File: config.mk
export PLATFORM = ihp-sg13g2
export DESIGN_NAME = capture_buffer_ram
export DESIGN_NICKNAME = d
export VERILOG_FILES = /design/src/rtl/capture_buffer_ram.sv
export SDC_FILE = /design/constraint.sdc
export NUM_CORES = 1
export LEC_CHECK = 0
export ABC_AREA = 1
export BUFFER_PORTS_ARGS = -buffer_cell sg13g2_buf_2
export CAP_MARGIN = 5
export CORE_MARGIN = 20
export CORE_UTILIZATION = 40
export DETAILED_ROUTE_END_ITERATION = 10
export PLACE_DENSITY = 0.58
export SLEW_MARGIN = 0
export SYNTH_ARGS = -nofsm -noshare
export SYNTH_HDL_FRONTEND = slang
export SYNTH_SLANG_ARGS = --single-unit
File: constraint.sdc
create_clock -name clk -period 2 [get_ports clk]
set_input_delay 0.1 -clock clk [delete_from_list [all_inputs] [get_ports clk]]
set_output_delay 0.1 -clock clk [all_outputs]
set_load 0.01 [all_outputs]
File: src/rtl/capture_buffer_ram.sv
// capture_buffer_ram: circular sample buffer with trigger marking, post-trigger count and chronological readout
module capture_buffer_ram #(
   parameter int DATA_W = 8,
   parameter int ADDR_W = 7
) (
   input  logic              clk,
   input  logic              rst_n,
   input  logic [DATA_W-1:0] din,
   input  logic              sample_en,
   input  logic              arm,
   input  logic              trig,
   input  logic [ADDR_W-1:0] post_cnt,
   input  logic              rd_en,
   input  logic [ADDR_W-1:0] rd_ofs,
   output logic [DATA_W-1:0] dout,
   output logic              dout_valid,
   output logic              armed,
   output logic              done,
   output logic [ADDR_W-1:0] trig_addr,
   output logic [ADDR_W:0]   fill_cnt
);
   localparam int DEPTH = 1 << ADDR_W;
   typedef enum logic [1:0] {IDLE, PRE, POST, DONE} state_t;
   state_t              state_q, state_d;
   logic [ADDR_W-1:0]   wr_ptr_q, wr_ptr_d;
   logic                wrapped_q, wrapped_d;
   logic [ADDR_W:0]     fill_q, fill_d;
   logic [ADDR_W-1:0]   post_q, post_d;
   logic [ADDR_W-1:0]   trig_addr_q, trig_addr_d;
   logic [DATA_W-1:0]   dout_q, dout_d;
   logic                dout_valid_q, dout_valid_d;
   logic                we;
   logic [ADDR_W-1:0]   rd_addr;
   logic [DATA_W-1:0]   mem [DEPTH];
   // once wrapped, the oldest sample sits at the write pointer
   assign rd_addr = (wrapped_q ? wr_ptr_q : '0) + rd_ofs;
   // next-state logic: arm restarts, PRE/POST store samples, DONE serves reads
   always_comb begin
      state_d      = state_q;
      wr_ptr_d     = wr_ptr_q;
      wrapped_d    = wrapped_q;
      fill_d       = fill_q;
      post_d       = post_q;
      trig_addr_d  = trig_addr_q;
      dout_d       = dout_q;
      dout_valid_d = 1'b0;
      we           = 1'b0;
      if (arm) begin
         state_d   = PRE;
         wr_ptr_d  = '0;
         fill_d    = '0;
         wrapped_d = 1'b0;
      end else begin
         case (state_q)
            PRE, POST: begin
               if (sample_en) begin
                  we        = 1'b1;
                  wr_ptr_d  = wr_ptr_q + 1'b1;
                  fill_d    = (fill_q == (ADDR_W+1)'(DEPTH)) ? fill_q : fill_q + 1'b1;
                  wrapped_d = wrapped_q | (&wr_ptr_q);
                  if (state_q == PRE && trig) begin
                     trig_addr_d = wr_ptr_q;
                     post_d      = post_cnt;
                     state_d     = (post_cnt == '0) ? DONE : POST;
                  end else if (state_q == POST) begin
                     post_d  = post_q - 1'b1;
                     state_d = (post_q == ADDR_W'(1)) ? DONE : POST;
                  end
               end
            end
            DONE: begin
               if (rd_en) begin
                  dout_d       = mem[rd_addr];
                  dout_valid_d = 1'b1;
               end
            end
            default: ;
         endcase
      end
   end
   // control and read-port registers, cleared asynchronously
   always_ff @(posedge clk or negedge rst_n) begin
      if (!rst_n) begin
         state_q      <= IDLE;
         wr_ptr_q     <= '0;
         wrapped_q    <= 1'b0;
         fill_q       <= '0;
         post_q       <= '0;
         trig_addr_q  <= '0;
         dout_q       <= '0;
         dout_valid_q <= 1'b0;
      end else begin
         state_q      <= state_d;
         wr_ptr_q     <= wr_ptr_d;
         wrapped_q    <= wrapped_d;
         fill_q       <= fill_d;
         post_q       <= post_d;
         trig_addr_q  <= trig_addr_d;
         dout_q       <= dout_d;
         dout_valid_q <= dout_valid_d;
      end
   end
   // sample storage, no reset so it maps onto distributed RAM
   always_ff @(posedge clk) begin
      if (we) mem[wr_ptr_q] <= din;
   end
   assign dout       = dout_q;
   assign dout_valid = dout_valid_q;
   assign armed      = (state_q == PRE) || (state_q == POST);
   assign done       = (state_q == DONE);
   assign trig_addr  = trig_addr_q;
   assign fill_cnt   = fill_q;
endmodule

==> results of run 1 <==
==> through the flow <==
| stage | setup WS (ns) | hold WS (ns) |
|---|---|---|
| floorplan | 0.5180 | 0.1970 |
| global placement | -0.5361 | 0.2761 |
| detailed placement | -0.6239 | 0.2809 |
| CTS | -0.1946 | 0.01610 |
| global route | -0.3146 | 0.05342 |
| finish | -0.2451 | 0.1207 |
==> sequential cells by signal, indices dropped and copies added, names as in the netlist <==
signal and cells:
dout 8, dout_valid 1, fill_cnt 8, mem 1024
post_q 7, state_q 2, trig_addr 7, wr_ptr_q 7
wrapped_q 1
==> power by group <==
part           internal [mW]  switching [mW]
sequential              29.6           0.275
clock                   13.8            6.97
combinational           1.19            2.14
total                   44.7            9.39
==> Yosys cell counts, types with 3 or more instances <==
cell,instances
nor2b_1,5
inv_1,181
nor2_1,42
o21ai_1,1178
xnor2_1,9
nor4_1,3
buf_8,254
nor3_2,4
nor3_1,9
nand2_2,9
nand2b_1,5
buf_16,4
a21oi_1,24
buf_1,178
nand2_1,2599
buf_2,64
inv_2,5
buf_4,208
a221oi_1,4
dfrbpq_1,1065
and2_1,16
nand3_1,898
==> routing by layer <==
metal	track usage	vias up
Metal5	0.00003346	-
Metal4	0.001242	21
Metal3	0.1806	1002
Metal2	0.2244	22280
Metal1	-	25430
==> what timing repair did <==
action | CTS | global route
hold buffers | 19 | 0
setup endpoints to repair | 8 | 110
endpoints found under the hold margin | 37 | 0
gates resized for setup | 119 | 100
pin swaps | 84 | 79
setup buffers | 33 | 27
==> kinds of logic after synthesis <==
logic type | after synthesis
AOI/OAI and AO/OA | 1209
and+or+nand+nor | 3595
buffers and inverters | 896
xor gates and xnor gates | 10
other | 1
DFF | 1065
==> worst min-delay path, cell delays in order <==
cell,delay (ns)
buf_2,0.06
inv_1,0.12
buf_8,0.14
o21ai_1,0.07
==> worst paths after layout <==
kind / start / to / depth (start not counted)
worst max-delay path: wrapped_q$_DFFE_PN0P_ / dout[7]$_DFFE_PN0P_ / 19
max in group asynchronous: rst_n / post_q[0]$_DFFE_PN0P_ / 4
worst min-delay path: din[6] / mem[56][6]$_DFFE_PP_ / 4
worst max register to register: wrapped_q$_DFFE_PN0P_ / dout[7]$_DFFE_PN0P_ / 19
min in group asynchronous: rst_n / dout_valid$_DFF_PN0_ / 2
worst min register to register: mem[117][3]$_DFFE_PP_ / mem[117][3]$_DFFE_PP_ / 2
==> area by class of cell <==
type	instances	area, um^2	area share
Timing Repair Buffer	1304	14590	0.1186
Multi-Input combinational cell	4814	39110	0.3179
Clock inverter	1	7.258	0.00005900
Inverter	188	1069	0.008688
Sequential cell	1065	52180	0.4242
Clock buffer	190	8618	0.07007
Tie cell	1024	7432	0.06042
==> impl_metrics.yaml, run 1 <==
route:
  route.top_layer_used: "Metal5"
  metal4_wirelength_um: 7477
  drt-wirelength-per-cell_um: 28.05
  vias: 48730
  wirelength_metal2_um: 116600
  route.antenna.remaining_nets: 0
  drc_errors: 0
  drt_first_pass_iters: 5
  detailedRoute.firstIterationViolations: 2400
  totalWireLength_um: 240900
  detail_route.vias_per_cell: 5.675
  wl_metal3_um: 116500
synth:
  seq_cells_post_synth: 1065
  post_synth_instance_area_um2: 103300
  synth_seq_area_share: 0.5049
  cell_count_after_synthesis: 6776
  synth.yosys.warnings: 1
  synth_xor_area_frac: 0.001405
  synth_mux_area_frac: 0
  yosys-top-cells-area: "dfrbpq_1, nand2_1, o21ai_1, nand3_1, buf_8"
  synth-main-ff-cell: "dfrbpq_1"
  syn_area_per_cell_um2: 15.25
  simple_gate_fraction_of_synth_area: 0.2699
  post_synth_num_cell_types: 32
  synth_top_area_share: 0.5049
  netlist.top_cell.by_area: "dfrbpq_1"
  synth-compound-area-share: 0.1064
  main_combinational_cell_family_by_area_after_synthesis: "simple AND/OR/NAND/NOR gates"
floorplanning:
  design.portCount: 54
  initial_core_util: 0.4048
  cell_rows: 133
  floorplan.die.width_um: 548.3
  tap-cell-count: 0
  die_height_um: 548.3
  floorplan.core_area_um2: 255300
  design.die.area_um2: 300600
final_layout:
  final_cell_mix: "nand2_1, o21ai_1, dfrbpq_1, tiehi, nand3_1"
  nFillCells: 15080
  final_area_um2: 123000
  final_nets: 8608
  stdcell_count: 8586
  layout.cells.most_common: "nand2_1"
  drive_gt1_frac: 0.09492
  synthToLayoutAreaGrowth_pct: 19.02
  fin_util: 0.4818
  insertedDiodeCount: 0
critical_path:
  setup.worst_path.end_class: "flip-flop"
  crit_path_slowest_cell: "nand3_1"
  critical_path_buf_inv_count: 8
  crit_family: "simple AND/OR/NAND/NOR gates"
  cp.arrival_ns: 2.56
  timing.critical_path.slowest_cell_delay_ns: 0.24
  critical_path_class: "flip-flop to flip-flop"
  critical_path.cell_chain: "buf_8, nand2_2, nand2b_1, buf_2, a21oi_2, xor2_1, buf_2, buf_16, buf_16, buf_16, buf_16, nand3_1, buf_2, nand3_1, nand3_1, nand3_1, nand3_1, nand3_1, nand2_1"
  setup.worst_path.start_class: "flip-flop"
  timing.critical_path.required_ns: 2.31
  crit_path_max_fanout: 8
  regToRegSetupSlack_ns: -0.25
  cpMostUsedCell: "nand3_1"
clocking:
  tritoncts.num_buffers: 183
  worst_skew_pair_latency_ns: 0.44
  htree_levels: 5
  cts.clk_slew.worst_paths_ns: 0.03
  clk_path_buf_depth: 4
  cts.root.buffer_cell: "buf_16"
  numClockSinks: 1065
  tritoncts: "done"
pwr:
  leakage_component_of_the_power_nw: 8931
  post-layout-total-power_mw: 54.06
  power-per-cell-area_nw_per_um2: 439.5
  peakVddDrop_mv: 47.57
place:
  post-dp-hpwl_um: 186000
  placedInstanceArea_um2: 112300
  numPortBuffers: 53
  globalplace.congestion: 0.5152
  place_inst: 8337
sta:
  max_clock_freq_ghz: 0.4454
  fanout_violations: 1
  total_negative_setup_slacks_ns: -1.446
  finalMaxSlewViolations: 0
  fin_worst_skew_ns: 0.02176
  final_hold_viol_count: 0
  worst_rel_slew_slack: 0.7821
  rsz0062_at_grt: "true"
  setup_viol_count_final: 8
  fin_crit_sh: 1.123
  max_slew.worst_pin.slew_ns: 0.5465
  layout_setup_ws_ns: -0.2451
  finalWorstPathRequiredPeriod_ns: 2.245
min_path:
  worst_hold_path_type: "primary input to flip-flop"
run:
  cap_viol_max_count: 0
grt:
  grt_util_all_layers: 0.1007
  antenna_found_initial: 0
  grt_first_pass_wirelength_um: 354800
  grt_max_degree: 17
  via_count_of_the_first_global_routing_pass: 48870
  grt.overflow.total: 0
outcome:
  violations: "fanout limit, setup timing"
  run_status: "complete, but fails checks"
(Power assumes the default switching activity.)
==> run 2, diff against run 1 <==
Settings changed: SETUP_SLACK_MARGIN set to 0.3.
==> run 2 against run 1 <==
Against the previous run:
- the run still ends with fanout limit, setup timing unresolved
- non-clock buffer count grew 31
- clock power is essentially flat
- fmax shrank 1.5%
- critical path depth grew 1
- combinational power is essentially flat
- largest power group unchanged
==> impl_metrics.yaml, run 2 (synthesized netlist as in run 1, its figures left out) <==
outcome:
  run_status: "complete, but fails checks"
  violations: "fanout limit, setup timing"
place:
  detailedPlace.worstSlack_ns: -0.6239
  globalplace.congestion: 0.5152
  placedInstanceArea_um2: 112300
  post-dp-hpwl_um: 186000
  numPortBuffers: 53
sta:
  rsz0062_at_grt: "true"
  layout_setup_ws_ns: -0.2794
  worst_rel_slew_slack: 0.7726
  total_negative_setup_slacks_ns: -1.793
  max_clock_freq_ghz: 0.4387
  max_slew.worst_pin.slew_ns: 0.5702
  fin_worst_hold_slack_ns: 0.1285
  fanout_violations: 1
  fin_worst_skew_ns: 0.03206
  setup_viol_count_final: 8
  finalWorstPathRequiredPeriod_ns: 2.279
  final_hold_viol_count: 0
  finalMaxSlewViolations: 0
  fin_crit_sh: 1.140
route:
  vias: 48840
  detail_route.vias_per_cell: 5.667
  route.antenna.remaining_nets: 0
  totalWireLength_um: 241000
  detailedRoute.firstIterationViolations: 2453
  drt-wirelength-per-cell_um: 27.97
  drc_errors: 0
  drt_first_pass_iters: 5
clocking:
  clk_path_buf_depth: 4
  cts.root.buffer_cell: "buf_16"
  tritoncts.num_buffers: 183
  cts.clk_slew.worst_paths_ns: 0.03
  tritoncts: "done"
  worst_skew_pair_latency_ns: 0.44
  numClockSinks: 1065
  htree_levels: 5
grt:
  grt_util_all_layers: 0.1008
  grt.overflow.total: 0
  grt_first_pass_wirelength_um: 355100
  antenna_found_initial: 0
  grt_max_degree: 17
  via_count_of_the_first_global_routing_pass: 48950
critical_path:
  setup.worst_path.end_class: "flip-flop"
  worstSetupStartpoint: "wr_ptr_q[0]$_DFFE_PN0P_"
  timing.critical_path.required_ns: 2.32
  cp.arrival_ns: 2.60
  critical_path_class: "flip-flop to flip-flop"
  setup.worst_path.start_class: "flip-flop"
  crit_path_max_fanout: 8
  rr_startpoint: "wr_ptr_q[0]$_DFFE_PN0P_"
run:
  cap_viol_max_count: 0
final_layout:
  insertedDiodeCount: 0
  nFillCells: 15050
  drive_gt1_frac: 0.1109
  layout.cells.most_common: "nand2_1"
  regArea_um2: 52180
  final_area_um2: 123600
  final_cell_mix: "nand2_1, o21ai_1, dfrbpq_1, tiehi, nand3_1"
  multi_input_gate_area_um2: 39360
  largest_register_ff_count: 1024
  synthToLayoutAreaGrowth_pct: 19.57
  fin_util: 0.4840
  final_nets: 8639
  largest_register: "mem"
floorplanning:
  design.die.area_um2: 300600
  cell_rows: 133
  floorplan.die.width_um: 548.3
  die_height_um: 548.3
  tap-cell-count: 0
  design.portCount: 54
  floorplan.core_area_um2: 255300
  initial_core_util: 0.4048
pwr:
  power-per-cell-area_nw_per_um2: 437.7
  leakage_component_of_the_power_nw: 8901
  peakVddDrop_mv: 47.94
min_path:
  worst_hold_path_type: "primary input to flip-flop"
  hp-start: "din[6]"
==> run 2: cell count changes in the layout (fill, tap and decap cells not counted), sizes merged <==
cell | before | now
buf | 1475 | 1506
==> run 2: worst max-delay path: stages (launching register included) <==
cell and delay, ns:
dfrbpq_2 0.19, nand3_1 0.05, buf_2 0.09, buf_8 0.08, buf_8 0.10, buf_8 0.11, buf_16 0.08, buf_4 0.13
buf_8 0.10, buf_1 0.09, nand3_1 0.12, nand2_1 0.06, nand2_1 0.06, nand3_1 0.06, nand3_1 0.12, nand3_1 0.11
nand3_1 0.26, nand3_1 0.11, buf_4 0.11, nand3_1 0.09, nand2_1 0.05
==> run 2: final timing paths <==
path / endpoint / slack [ns] / cells after the start
worst max-delay path: dout[7]$_DFFE_PN0P_ / -0.28 / 20
worst min-delay path: mem[56][6]$_DFFE_PP_ / 0.13 / 4
worst max register to register: dout[7]$_DFFE_PN0P_ / -0.28 / 20
worst min register to register: mem[17][3]$_DFFE_PP_ / 0.29 / 2
max in group asynchronous: post_q[0]$_DFFE_PN0P_ / 1.22 / 4
min in group asynchronous: dout_valid$_DFF_PN0_ / 0.28 / 2
==> run 2: power breakdown <==
group / internal [mW] / switching (mW)
combinational: 1.16 / 2.17
clock: 13.8 / 7.00
sequential: 29.6 / 0.274
==> run 2: per-layer routing <==
metal / track usage / part of all wire / routed length [um]
Metal5: 0.0001227 / 0.00077 / 185
Metal4: 0.0008874 / 0.030 / 7345
Metal3: 0.1805 / 0.48 / 116600
Metal2: 0.2250 / 0.48 / 116900
==> run 2: area by class of cell <==
type,count,share of cell area
tie cells,1024,0.06015
clock buffers,190,0.06975
inverters,188,0.008708
multi-input cells,4814,0.3186
repair buffers,1335,0.1205
flip-flops and latches,1065,0.4223
clock inverters,1,0.00005874
==> run 2: what timing repair did <==
item / in CTS / in global routing
setup buffers: 47 / 23
endpoints found under the hold margin: 37 / 0
resized for setup: 203 / 132
hold buffers: 19 / 0
cloned: 0 / 0
endpoints found under the setup margin: 692 / 740
pin swaps: 71 / 42
==> run 2: stage by stage <==
step / total power [mW] / std cells
2_1_floorplan: 31.81 / 7799
4_1_cts: 54.10 / 8594
5_1_grt: 55.36 / 8617
3_5_place_dp: 33.23 / 8337
3_3_place_gp: 33.20 / 8327
6_report: 54.08 / 8617
==> run 3, diff against run 2 <==
Settings changed: CORE_MARGIN 20 to 22.
==> run 3 against run 2 <==
Against the previous run:
- sequential share of layout area shrank 0.23 points
- count of clock-buffer cells in the layout did not move
- non-clock buffer count fell by 14
- fmax increased by 6.6%
- routed wire length up 0.55%
- sequential power is essentially flat
- via count down 0.40%
- clock skew decreased by 0.014 ns
- core utilization decreased by 0.097 points
- highest routed layer unchanged
- the flow still finishes with violations (fanout limit, setup timing)
- sequential cell count unchanged
- first-iteration DRC count down 7.3%
- worst setup slack gained 0.14 ns
==> impl_metrics.yaml, run 3 (synthesized netlist as in run 1, its figures left out) <==
critical_path:
  setup.worst_path.start_class: "flip-flop"
  cp.arrival_ns: 2.45
  crit_path_max_fanout: 8
  setup.worst_path.end_class: "flip-flop"
  critical_path_class: "flip-flop to flip-flop"
  timing.critical_path.required_ns: 2.31
route:
  wl_metal3_um: 117700
  totalWireLength_um: 242300
  wirelength_metal2_um: 117800
  vias: 48640
  route.antenna.remaining_nets: 0
  drc_errors: 0
  metal4_wirelength_um: 6703
  drt-wirelength-per-cell_um: 28.17
  detailedRoute.firstIterationViolations: 2274
  detail_route.vias_per_cell: 5.654
  drt_first_pass_iters: 5
min_path:
  worst_hold_path_type: "primary input to flip-flop"
sta:
  worst_rel_slew_slack: 0.7585
  final_hold_viol_count: 0
  rsz0062_at_grt: "true"
  layout_setup_ws_ns: -0.1389
  fanout_violations: 1
  max_clock_freq_ghz: 0.4675
  finalWorstPathRequiredPeriod_ns: 2.139
  max_slew.worst_pin.slew_ns: 0.6056
  finalMaxSlewViolations: 0
  fin_worst_skew_ns: 0.01834
  fin_crit_sh: 1.069
  setup_viol_count_final: 8
pwr:
  post-layout-total-power_mw: 54.02
  peakVddDrop_mv: 16.72
  power-per-cell-area_nw_per_um2: 434.8
  leakage_component_of_the_power_nw: 8981
final_layout:
  synthToLayoutAreaGrowth_pct: 20.22
  largest_register: "mem"
  stdcell_count: 8603
  final_area_um2: 124200
  nFillCells: 15220
  final_cell_mix: "nand2_1, o21ai_1, dfrbpq_1, tiehi, nand3_1"
  drive_gt1_frac: 0.1184
  largest_register_ff_count: 1024
  final_nets: 8625
  layout.cells.most_common: "nand2_1"
  insertedDiodeCount: 0
  fin_util: 0.4830
floorplanning:
  floorplan.die.width_um: 552.3
  cell_rows: 134
  initial_core_util: 0.4018
  die_height_um: 552.3
  tap-cell-count: 0
  design.portCount: 54
  design.die.area_um2: 305000
  floorplan.core_area_um2: 257200
clocking:
  cts.clk_slew.worst_paths_ns: 0.03
  tritoncts: "done"
  htree_levels: 5
  worst_skew_pair_latency_ns: 0.43
  clk_path_buf_depth: 4
  tritoncts.num_buffers: 183
  cts.root.buffer_cell: "buf_16"
  numClockSinks: 1065
place:
  numPortBuffers: 53
  globalplace.congestion: 0.5021
  post-dp-hpwl_um: 187100
  placedInstanceArea_um2: 111800
  place_inst: 8302
grt:
  grt_first_pass_wirelength_um: 354900
  grt.overflow.total: 0
  grt_util_all_layers: 0.1002
  grt_max_degree: 17
  antenna_found_initial: 0
  via_count_of_the_first_global_routing_pass: 48490
outcome:
  run_status: "complete, but fails checks"
  violations: "fanout limit, setup timing"
run:
  cap_viol_max_count: 0
[run 3: per-stage QoR]
stage,setup TNS (ns),setup WS [ns],hold WS [ns]
after floorplan,0,0.5180,0.1970
after global placement,-2.919,-0.4564,0.2769
after detailed placement,-2.822,-0.4447,0.2800
after CTS,-0.6581,-0.1240,0.01316
after global routing,-1.923,-0.2820,0.01079
final,-0.7888,-0.1389,0.1034
[run 3: final timing paths]
path / startpoint / to / slack, ns / depth (start not counted)
worst min register to register: mem[18][2]$_DFFE_PP_ / mem[18][2]$_DFFE_PP_ / 0.28 / 2
max in group asynchronous: rst_n / dout[2]$_DFFE_PN0P_ / 1.09 / 4
worst max-delay path: wrapped_q$_DFFE_PN0P_ / dout[1]$_DFFE_PN0P_ / -0.14 / 18
min in group asynchronous: rst_n / state_q[0]$_DFFE_PN0P_ / 0.27 / 2
worst min-delay path: din[2] / mem[72][2]$_DFFE_PP_ / 0.10 / 3
worst max register to register: wrapped_q$_DFFE_PN0P_ / dout[1]$_DFFE_PN0P_ / -0.14 / 18
[run 3: area by class of cell]
class	count	area [um^2]	area share
multi-input cells	4814	39560	0.3184
tie cells	1024	7432	0.05982
inverters	188	1081	0.008704
clock buffers	190	8618	0.06937
clock inverters	1	5.443	0.00004381
repair buffers	1321	15370	0.1237
flip-flops and latches	1065	52180	0.4200
[run 3: critical path, cell delays in order, from the launching register on]
cell	delay (ns)
dfrbpq_2	0.21
buf_2	0.09
buf_1	0.15
nand3_1	0.16
nor2b_1	0.13
nand2_2	0.05
nand2_2	0.05
nand2_2	0.03
buf_1	0.10
nand3_1	0.11
nand2_2	0.09
buf_16	0.09
buf_4	0.13
inv_16	0.04
buf_1	0.09
nand3_1	0.06
nand3_1	0.26
nand3_1	0.10
nand2_1	0.06
[run 3: power by group]
| group | total [mW] | internal [mW] | switching (mW) |
|---|---|---|---|
| combinational | 3.37 | 1.18 | 2.20 |
| clock | 20.8 | 13.8 | 6.94 |
| sequential | 29.9 | 29.6 | 0.235 |
[run 3: timing repair]
action,4_1_cts,5_1_grt
setup endpoints to repair,921,764
hold buffers,14,0
pin swaps,84,100
hold endpoints to repair,26,0
resized for setup,213,278
setup buffers,40,56
[run 3: per-layer routing]
| metal | track usage | part of all wire | vias to the layer above |
|---|---|---|---|
| Metal5 | 0.00005528 | 0.00059 | - |
| Metal4 | 0.0007739 | 0.028 | 12 |
| Metal3 | 0.1786 | 0.49 | 922 |
| Metal2 | 0.2251 | 0.49 | 22200 |
| Metal1 | - | - | 25500 |
